[config.mk]
export PLATFORM = asap7
export DESIGN_NAME = seis_c
export DESIGN_NICKNAME = d
export VERILOG_FILES = /design/src/rtl/seis_c.sv
export SDC_FILE = /design/constraint.sdc
export NUM_CORES = 1
export LEC_CHECK = 0
export ABC_AREA = 1
export BUFFER_PORTS_ARGS = -buffer_cell BUFx4_ASAP7_75t_R
export CAP_MARGIN = 40
export CORE_AREA = 1 1 5.1 5.3
export CORNER = WC
export DETAILED_ROUTE_END_ITERATION = 12
export DIE_AREA = 0 0 6.1 6.3
export PLACE_DENSITY_LB_ADDON = 0.12
export SLEW_MARGIN = 10
export SYNTH_ARGS = -nofsm -noshare
export SYNTH_HDL_FRONTEND = slang
export SYNTH_SLANG_ARGS = --single-unit
export TNS_END_PERCENT = 10
[constraint.sdc]
# times in ps, capacitances in fF
create_clock -name clk -period 147 [get_ports clk]
set_input_delay 29.4 -clock clk [delete_from_list [all_inputs] [get_ports clk]]
set_output_delay 29.4 -clock clk [all_outputs]
set_load 5 [all_outputs]
[src/rtl/seis_c.sv]
// seis_c: classifies a 4-bit value N = {a,b,c,d} as prime / multiple of 3 / out of BCD range.
// The flags are registered (1-cycle latency) or, with OUT_REG=0, driven straight from the decode.
module seis_c #(
    parameter int OUT_REG = 1
) (
    input  logic clk,
    input  logic rst,
    input  logic a,
    input  logic b,
    input  logic c,
    input  logic d,
    output logic x,
    output logic y,
    output logic z
);

    logic [3:0] value;
    logic [2:0] flags_d;

    assign value = {a, b, c, d};

    // Flags are packed {prime, multipleOfThree, notBcd}.
    // Unknown inputs fall to the default arm, so they decode to all zeros.
    always_comb begin
        flags_d = 3'b000;
        case (value)
            4'd0:    flags_d = 3'b010;
            4'd1:    flags_d = 3'b000;
            4'd2:    flags_d = 3'b100;
            4'd3:    flags_d = 3'b110;
            4'd4:    flags_d = 3'b000;
            4'd5:    flags_d = 3'b100;
            4'd6:    flags_d = 3'b010;
            4'd7:    flags_d = 3'b100;
            4'd8:    flags_d = 3'b000;
            4'd9:    flags_d = 3'b010;
            4'd10:   flags_d = 3'b001;
            4'd11:   flags_d = 3'b101;
            4'd12:   flags_d = 3'b011;
            4'd13:   flags_d = 3'b101;
            4'd14:   flags_d = 3'b001;
            4'd15:   flags_d = 3'b011;
            default: flags_d = 3'b000;
        endcase
    end

    generate
        if (OUT_REG != 0) begin : gen_registered
            logic [2:0] flags_q;

            // Reset wins over the decode so the flops clear even while inputs are still X.
            always_ff @(posedge clk) begin
                if (rst) begin
                    flags_q <= 3'b000;
                end else begin
                    flags_q <= flags_d;
                end
            end

            assign {x, y, z} = flags_q;
        end else begin : gen_combinational
            assign {x, y, z} = flags_d;
        end
    endgenerate

endmodule

==> results of run 1 <==
power by group through the flow:
| stage | Clock (uW) | Sequential [uW] | Combinational [uW] |
|---|---|---|---|
| global route | 33.1 | 21.0 | 19.2 |
| detailed placement | 0 | 21.4 | 17.3 |
| CTS | 31.0 | 21.0 | 18.5 |
| global placement | 0 | 21.4 | 17.3 |
| floorplan | 0 | 21.4 | 10.2 |
| finish | 30.4 | 21.0 | 18.3 |
cells by family (layout without fill, tap and decap cells):
logic type	Yosys count	count (layout)	synth area share
and+or+nand+nor	9	9	0.367
adders and majority gates	1	1	0.0500
DFF	3	3	0.333
buffers and inverters	7	20	0.117
AOI/OAI and AO/OA	3	3	0.133
worst paths after layout:
path                                      start                        end  slack (ps)
worst max-delay path  gen_registered.flags_q[2]                          x         -54
worst min-delay path                        rst  gen_registered.flags_q[1]          25
layer usage:
metal / wire, um / track usage / share of wire / vias to the layer above
M7: 0 / 0 / 0 / -
M6: 0 / 0 / 0 / 0
M5: 6 / 0.0272 / 0.15 / 0
M4: 7 / 0.0206 / 0.18 / 8
M3: 14 / 0.0220 / 0.36 / 12
M2: 10 / 0.0265 / 0.26 / 79
M1: - / - / - / 92
layout by cell type, fill, tap and decap left out, drive strengths merged:
master | synthesis | final
DFFHQN | 3 | 3
AOI21 | 1 | 1
MAJ | 1 | 1
INV | 7 | 7
AO21 | 1 | 1
AND2 | 2 | 2
BUF | 0 | 13
NAND2 | 1 | 1
OAI22 | 1 | 1
NOR2 | 6 | 6
stage by stage:
| step | instances | worst slack, ps | total power (uW) | hold slack (ps) |
|---|---|---|---|---|
| after CTS | 66 | -55.8 | 70.4 | 24.9 |
| after detailed placement | 62 | -41.5 | 38.6 | 79.8 |
| after global routing | 66 | -64.2 | 73.3 | 24.3 |
| final | 66 | -54.3 | 69.7 | 25.3 |
| after floorplan | 23 | 5.02 | 31.5 | 20.7 |
| after global placement | 62 | -41.0 | 38.6 | 79.5 |
cell type report:
cell class	instances	share of cell area
clock buffers	4	0.0606
inverters	7	0.0636
multi-input cells	13	0.300
flip-flops and latches	3	0.182
well taps	30	0.182
repair buffers	9	0.212
cell usage after synthesis:
| cell type | count |
|---|---|
| AO21x1 | 1 |
| NAND2x1 | 1 |
| MAJx2 | 1 |
| DFFHQNx1 | 3 |
| NOR2x2 | 1 |
| OAI22x1 | 1 |
| NOR2x1 | 5 |
| INVx1 | 7 |
| AOI21x1 | 1 |
| AND2x4 | 2 |
==> out/qor.txt, run 1 <==
post-synth top area cell -> DFFHQNx1
Final min period -> 201 ps
status -> complete, but fails checks
Rel. slew slack -> 0.852
diode count -> 0
Reg area -> 0.875 sq um
largest net degree at the start of global routing -> 5
IO Pins -> 9
post-route ant nets -> 0
total iterations of the first detailed-routing run -> 2
power per cell area -> 14500 nW/um^2
area of the multi-input gates -> 1.44 sq um
CTS clock-pin slew for the worst setup and hold paths -> 14 ps
wirelength, routed -> 39 um
Layout Nets -> 43
setup TNS -> -162 ps
Yosys reg bits -> 3
fin. max-slew vios -> 0
CP delay by family, top -> flip-flops
gate count of the mapped netlist -> 23
post-detail-place hpwl -> 35.7 um
Num CTS Buffers -> 3
crit path launch type -> flop
Worst VDD drop -> 2.84 mV
GRT Total Usage -> 0.0185
CTS tree -> done
core area -> 16.4 sq um
register area share after synthesis -> 0.333
reported leakage power -> 0.0546 uW
Worst-Margin Slew -> 47.3 ps
Max Cap Viol -> 0
WL/cell -> 0.591 um
nature of the critical path endpoint -> output port
chip width -> 6.10 um
Hold Path Stages -> 3
crit path DAT -> 172 ps
Max Root-Sink Buffers -> 2
Cell variety after synth -> 10
Layout area overhead -> 83.4%
syn_area_per_cell -> 0.114 sq um
slowest cell on the critical path -> DFFHQNx1
CP cell instances -> INVx1 > BUFx6f
sequential power share -> 0.301
WP buf/inv -> 2
placed cell area -> 4.39 sq um
delay of the slowest critical-path stage -> 71 ps
H-tree lvl count -> 1
Final Instance Area -> 4.81 sq um
hold_buf cts -> 0
layout cell share with drive strength beyond 1 -> 0.472
max reg flops -> 3
Core Util, Final -> 0.293
post-CTS setup buffer count -> 0
vias in the first global route -> 208
clock network fraction of design power -> 0.436
gr ovfl total -> 0
violated checks -> negative setup slack
CP Depth -> 2
Max Freq -> 4970 MHz
clock sinks -> 3
Final Setup Violations -> 3
WS Path Type -> reg2out
endpoints failing hold -> 0
Net Switching -> 18.5 uW
fillcell total -> 89
Die Ht -> 6.30 um
Hold/Removal Path Class -> in2reg
first-pass GRT wire length -> 75 um
top flop regs -> gen_registered.flags_q (3)
Resize count post-CTS -> 6
clock root buffer -> BUFx2
Remaining DRCs -> 0
final RePlAce weighted congestion -> 0.457
share of the synthesized area in the top cell type -> 0.333
die area -> 38.4 sq um
top cells by area, synth -> DFFHQNx1 (33%), NOR2x1 (17%), INVx1 (12%), AND2x4 (11%), NOR2x2 (5.6%)
row cnt -> 15
mapped cell area -> 2.62 sq um
RSZ-0062 raised after global routing -> true
switching part of the total -> 0.265
via count -> 191
CP max FO -> 1
internal power -> 51.2 uW
Post-Syn Nets -> 29
final worst slack -> -54.3 ps
DRC marker count from the first detailed-route iteration -> 2
CP required -> 118 ps
fin crit share -> 1.37
Port Buffers -> 8
Initial Utilization -> 0.160
via density per instance -> 2.89
Biggest register -> gen_registered.flags_q
Logic pwr share -> 0.263
Syn. warnings -> 1
(Power assumes the default switching activity.)
==> run 2: changes to the inputs <==
- ABC_AREA: 1 -> default
==> run 2 against run 1 <==
Hold slack worse by 3.9 ps. Core utilization is 0.53 points higher. The run still ends with negative setup slack unresolved. Die area stayed put. Fmax is 0.34% lower. Critical endpoint is now z. Largest cell class unchanged. Combinational power hardly changed. Sequential share of layout area is 0.32 points lower. Highest routed layer unchanged. Final area is 1.8% higher. Largest power group unchanged. Flip-flop and latch count stayed put.
==> out/qor.txt, run 2 <==
endpoints failing hold -> 0 (unchanged)
fin. max-slew vios -> 0 (unchanged)
via density per instance -> 3.19 (+10%)
CP Launch Point -> gen_registered.flags_q[0]
chip width -> 6.10 um (unchanged)
Most used DFF post-synth -> DFFHQNx1
post-synth top area cell -> DFFHQNx1
core area -> 16.4 sq um (unchanged)
wirelength, routed -> 47 um (+21%)
GRT Total Usage -> 0.0215 (+0.00308)
Syn. warnings -> 1 (unchanged)
Remaining DRCs -> 0 (unchanged)
diode count -> 0 (unchanged)
area of the multi-input gates -> 1.33 sq um (-8.1%)
total iterations of the first detailed-routing run -> 1 (-1)
crit path DAT -> 173 ps (about the same)
async set-reset flop share out of synthesis -> 0 (unchanged)
Post-Syn Nets -> 28 (-3.4%)
gate count of the mapped netlist -> 22 (-4.3%)
Synth top cells by count -> INVx1 (6), DFFHQNx1 (3), OA21x2 (2)
mapped cell area -> 2.55 sq um (-2.8%)
WS Path Type -> reg2out
Max Cap Viol -> 0 (unchanged)
clock sinks -> 3 (unchanged)
vias in the first global route -> 238 (+14%)
compound-gate portion of the synthesized area -> 0.206 (+0.0724)
largest net degree at the start of global routing -> 6 (+1)
syn_area_per_cell -> 0.116 sq um (+1.6%)
Layout area overhead -> 92.0%
CP required -> 118 ps (about the same)
dpl ws -> -62.5 ps (-21.0 ps)
Initial Utilization -> 0.156 (-0.00445)
power per cell area -> 14200 nW/um^2 (-2.2%)
Num CTS Buffers -> 3 (unchanged)
Worst VDD drop -> 2.41 mV (-15%)
XOR/XNOR share of the synthesized area -> 0 (unchanged)
hold_sp -> rst
WL/cell -> 0.701 um (+19%)
CTS clock-pin slew for the worst setup and hold paths -> 14 ps (about the same)
DRC marker count from the first detailed-route iteration -> 0 (-2)
CP delay by family, top -> flip-flops
via count -> 214 (+12%)
top flop regs -> gen_registered.flags_q (3)
Cell variety after synth -> 14 (+4)
die area -> 38.4 sq um (unchanged)
post-route ant nets -> 0 (unchanged)
row cnt -> 15 (unchanged)
Final min period -> 202 ps (+0.681 ps)
post-detail-place hpwl -> 45.7 um (+28%)
final worst slack -> -54.9 ps (-0.681 ps)
layout cell share with drive strength beyond 1 -> 0.676 (+0.203)
Die Ht -> 6.30 um (unchanged)
hold_buf cts -> 0 (unchanged)
Reg area -> 0.875 sq um (unchanged)
status -> complete, but fails checks
H-tree lvl count -> 1 (unchanged)
Hold/Removal Path Class -> in2reg
violated checks -> negative setup slack
nature of the critical path endpoint -> output port
reported leakage power -> 0.0588 uW (+7.7%)
clock root buffer -> BUFx2
Final Setup Violations -> 4 (+1)
Port Buffers -> 8 (unchanged)
commonest non-fill, non-tap cell in the layout -> BUFx2
Overall Power -> 69.4 uW (-0.40%)
register area share after synthesis -> 0.343 (+0.00952)
slowest cell on the critical path -> DFFHQNx1
fillcell total -> 91 (+2.2%)
top cells by area, synth -> DFFHQNx1 (34%), INVx1 (10%), OA21x2 (8.0%), BUFx6f (5.7%), NAND2x2 (5.7%)
main combinational cell family by area after synthesis -> simple AND/OR/NAND/NOR gates
commonest non-fill, non-tap cells in the layout -> BUFx2 (8), INVx1 (5), BUFx4 (4)
Yosys reg bits -> 3 (unchanged)
Simple-Gate Fraction of Synth Area -> 0.291 (-0.0752)
final RePlAce weighted congestion -> 0.457 (unchanged)
count leader, synth -> INVx1
delay of the slowest critical-path stage -> 71 ps (about the same)
CP max FO -> 1 (unchanged)
share of the synthesized area in the top cell type -> 0.343 (+0.00952)
first-pass GRT wire length -> 90 um (+20%)
Max Root-Sink Buffers -> 2 (unchanged)
Worst-Margin Slew -> 29.0 ps (-18.3 ps)
fin crit share -> 1.37 (+0.00463)
crit path launch type -> flop
Adder-Cell Fraction of Synth Area -> 0 (-0.0500)
final hold slack -> 21.4 ps (-3.87 ps)
Biggest register -> gen_registered.flags_q
max reg flops -> 3 (unchanged)
Max Freq -> 4950 MHz (-0.34%)
CP cell instances -> INVx1 > BUFx6f
CTS tree -> done
post-CTS setup buffer count -> 0 (unchanged)
IO Pins -> 9 (unchanged)
RSZ-0062 raised after global routing -> true
Rel. slew slack -> 0.909 (+0.0571)
gr ovfl total -> 0 (unchanged)
Layout Nets -> 44 (+2.3%)
WP buf/inv -> 2 (unchanged)
setup TNS -> -165 ps (-2.36 ps)
## run 2: power by group
part | internal [uW] | switching, uW | leakage (uW)
Combinational | 10.5 | 7.64 | 0.0466
Clock | 21.1 | 9.24 | 0.00377
Sequential | 20.6 | 0.313 | 0.00841
Total | 52.1 | 17.2 | 0.0588
## run 2: through the flow
stage,instances,area (sq um),utilization
6_report,67,4.90,0.299
5_1_grt,67,4.90,0.299
4_1_cts,67,4.88,0.298
3_5_place_dp,63,4.46,0.272
3_3_place_gp,63,4.46,0.272
2_1_floorplan,22,2.62,-
## run 2: routing by layer
| layer | wire [um] | global-route usage | up-vias |
|---|---|---|---|
| M1 | - | - | 98 |
| M2 | 12 | 0.0245 | 98 |
| M3 | 21 | 0.0350 | 12 |
| M4 | 10 | 0.0287 | 6 |
| M5 | 3 | 0.0218 | 0 |
| M6 | 0 | 0 | 0 |
| M7 | 0 | 0 | - |
## run 2: cell type report
type | instances | area share
clock buffer | 4 | 0.0595
inverter | 6 | 0.0565
multi-input combinational | 12 | 0.271
sequential | 3 | 0.179
tap | 30 | 0.179
timing repair buffer | 12 | 0.256
## run 2: logic make-up (layout without fill, tap and decap cells)
kind of cell / count (synthesis) / count (layout)
simple gates: 7 / 7
flops: 3 / 3
buf+inv: 7 / 22
compound gates: 5 / 5
## run 2: path summary, 6_finish.rpt
check | end | depth (start not counted)
hold / removal | gen_registered.flags_q[1] | 3
setup / recovery | z | 2
## run 2: tightest hold or removal path, delay by kind of cell
family	cells	cell delay [ps]
AO/OA/AOI/OAI	1	22
buffers and inverters	2	37
## run 2: repair_timing
item	4_1_cts	5_1_grt
gates cloned	0	0
resized for setup	6	1
setup endpoints to repair	4	4
pin swaps	1	2
==> run 3: changes to the inputs <==
- clock period: 147 -> 230 ps (I/O delays scaled with it)
==> run 3 against run 2 <==
The flow now finishes without violations. Final area down 9.5%. Core utilization down 2.8 points. Sequential power down 36%. Sequential share of layout area up 1.9 points. Critical path depth unchanged. Largest power group unchanged. Non-clock buffer count down 4. Flip-flop and latch count unchanged. Clock power down 35%. Critical path type unchanged. Hold slack better by 20 ps. Combinational power down 46%. Wire length down 2.1%. Cell count down 6.0%.
==> out/qor.txt, run 3 (synthesis gave the netlist of run 2 again) <==
status -> finished, final reports clean
Rel. slew slack -> 0.894 (-0.0149)
diode count -> 0 (unchanged)
final RePlAce weighted congestion -> 0.457 (unchanged)
power per cell area -> 9650 nW/um^2 (-32%)
slowest cell on the critical path -> DFFHQNx1
gr ovfl total -> 0 (unchanged)
CTS tree -> done
Final min period -> 221 ps
endpoints failing hold -> 0 (unchanged)
via density per instance -> 3.32 (+3.9%)
commonest non-fill, non-tap cells in the layout -> INVx1 (6), BUFx4 (5), BUFx2 (4)
Port Buffers -> 8 (unchanged)
first-pass GRT wire length -> 81 um (-10%)
post-route ant nets -> 0 (unchanged)
layout cell share with drive strength beyond 1 -> 0.606 (-0.0696)
Remaining DRCs -> 0 (unchanged)
post-detail-place hpwl -> 41 um (-10%)
nature of the critical path endpoint -> output port
WL/cell -> 0.730 um (+4.1%)
Layout Nets -> 40 (-9.1%)
vias in the first global route -> 237 (-0.42%)
die area -> 38.4 sq um (unchanged)
core area -> 16.4 sq um (unchanged)
dpl ws -> 1.83 ps (+64.3 ps)
Worst VDD drop -> 1.52 mV (-37%)
chip width -> 6.10 um (unchanged)
hold_buf cts -> 0 (unchanged)
Biggest register -> gen_registered.flags_q
setup TNS -> 0 ps (+165 ps)
DRC marker count from the first detailed-route iteration -> 0 (unchanged)
Initial Utilization -> 0.156 (unchanged)
CP required -> 184 ps (+66 ps)
WS Path Type -> reg2out
delay of the slowest critical-path stage -> 72 ps (about the same)
RSZ-0062 raised after global routing -> false
WP buf/inv -> 2 (unchanged)
Die Ht -> 6.30 um (unchanged)
crit path launch type -> flop
Max Cap Viol -> 0 (unchanged)
crit path DAT -> 175 ps (+3 ps)
Final Setup Violations -> 0 (-4)
Max Freq -> 4520 MHz
reported leakage power -> 0.0487 uW (-17%)
fin. max-slew vios -> 0 (unchanged)
Max Root-Sink Buffers -> 2 (unchanged)
IO Pins -> 9 (unchanged)
fin crit share -> 0.962
max reg flops -> 3 (unchanged)
Hold/Removal Path Class -> in2reg
Layout area overhead -> 73.7%
dpl cells -> 59 (-6.3%)
CP delay by family, top -> flip-flops
final worst slack -> 8.83 ps (+63.8 ps)
commonest non-fill, non-tap cell in the layout -> INVx1
post-CTS setup buffer count -> 0 (unchanged)
wirelength, routed -> 46 um (-2.1%)
CP max FO -> 1 (unchanged)
Finished Layout Cells -> 63 (-6.0%)
total iterations of the first detailed-routing run -> 1 (unchanged)
GRT Total Usage -> 0.0198 (-0.00172)
CP cell instances -> INVx1 > BUFx4f
CTS clock-pin slew for the worst setup and hold paths -> 14 ps (about the same)
clock sinks -> 3 (unchanged)
via count -> 209 (-2.3%)
H-tree lvl count -> 1 (unchanged)
clock root buffer -> BUFx2
Worst-Margin Slew -> 33.8 ps (+4.77 ps)
Overall Power -> 42.8 uW (-38%)
largest net degree at the start of global routing -> 6 (unchanged)
row cnt -> 15 (unchanged)
top flop regs -> gen_registered.flags_q (3)
Num CTS Buffers -> 3 (unchanged)
## run 3: what timing repair did
action                     4_1_cts  5_1_grt
setup endpoints to repair        1        2
pin swaps                        0        0
gates resized for setup          1        2
## run 3: metrics by stage
step | cell area, sq um | util | hold slack [ps]
after global routing | 4.43 | 0.270 | 40.5
after CTS | 4.40 | 0.268 | 40.5
after global placement | 4.10 | 0.250 | 96.4
final | 4.43 | 0.270 | 41.0
after floorplan | 2.55 | - | 56.9
after detailed placement | 4.10 | 0.250 | 96.2
## run 3: routing by layer
metal,vias up,share of wire,routed length (um),track usage
M7,-,0,0,0
M6,0,0,0,0
M5,0,0.11,5,0.0272
M4,7,0.22,10,0.0241
M3,12,0.39,18,0.0277
M2,100,0.24,11,0.0235
M1,90,-,-,-
## run 3: area by class of cell
type | count | area [sq um]
repair buffers | 8 | 0.860
well taps | 30 | 0.875
inverters | 6 | 0.262
fillers | 89 | 12.0
flip-flops and latches | 3 | 0.875
multi-input cells | 12 | 1.27
clock buffers | 4 | 0.292
## run 3: path summary, 6_finish.rpt
path / start / endpoint / slack (ps) / cells after the start
worst max-delay path: gen_registered.flags_q[2] / x / 9 / 2
worst min-delay path: rst / gen_registered.flags_q[1] / 41 / 3
## run 3: report_power, final
group          internal, uW  leakage, uW  switching, uW
registers              13.2      0.00841          0.204
clock network          13.5      0.00377           6.07
logic                  5.32       0.0365           4.50
total                  32.0       0.0487           10.8
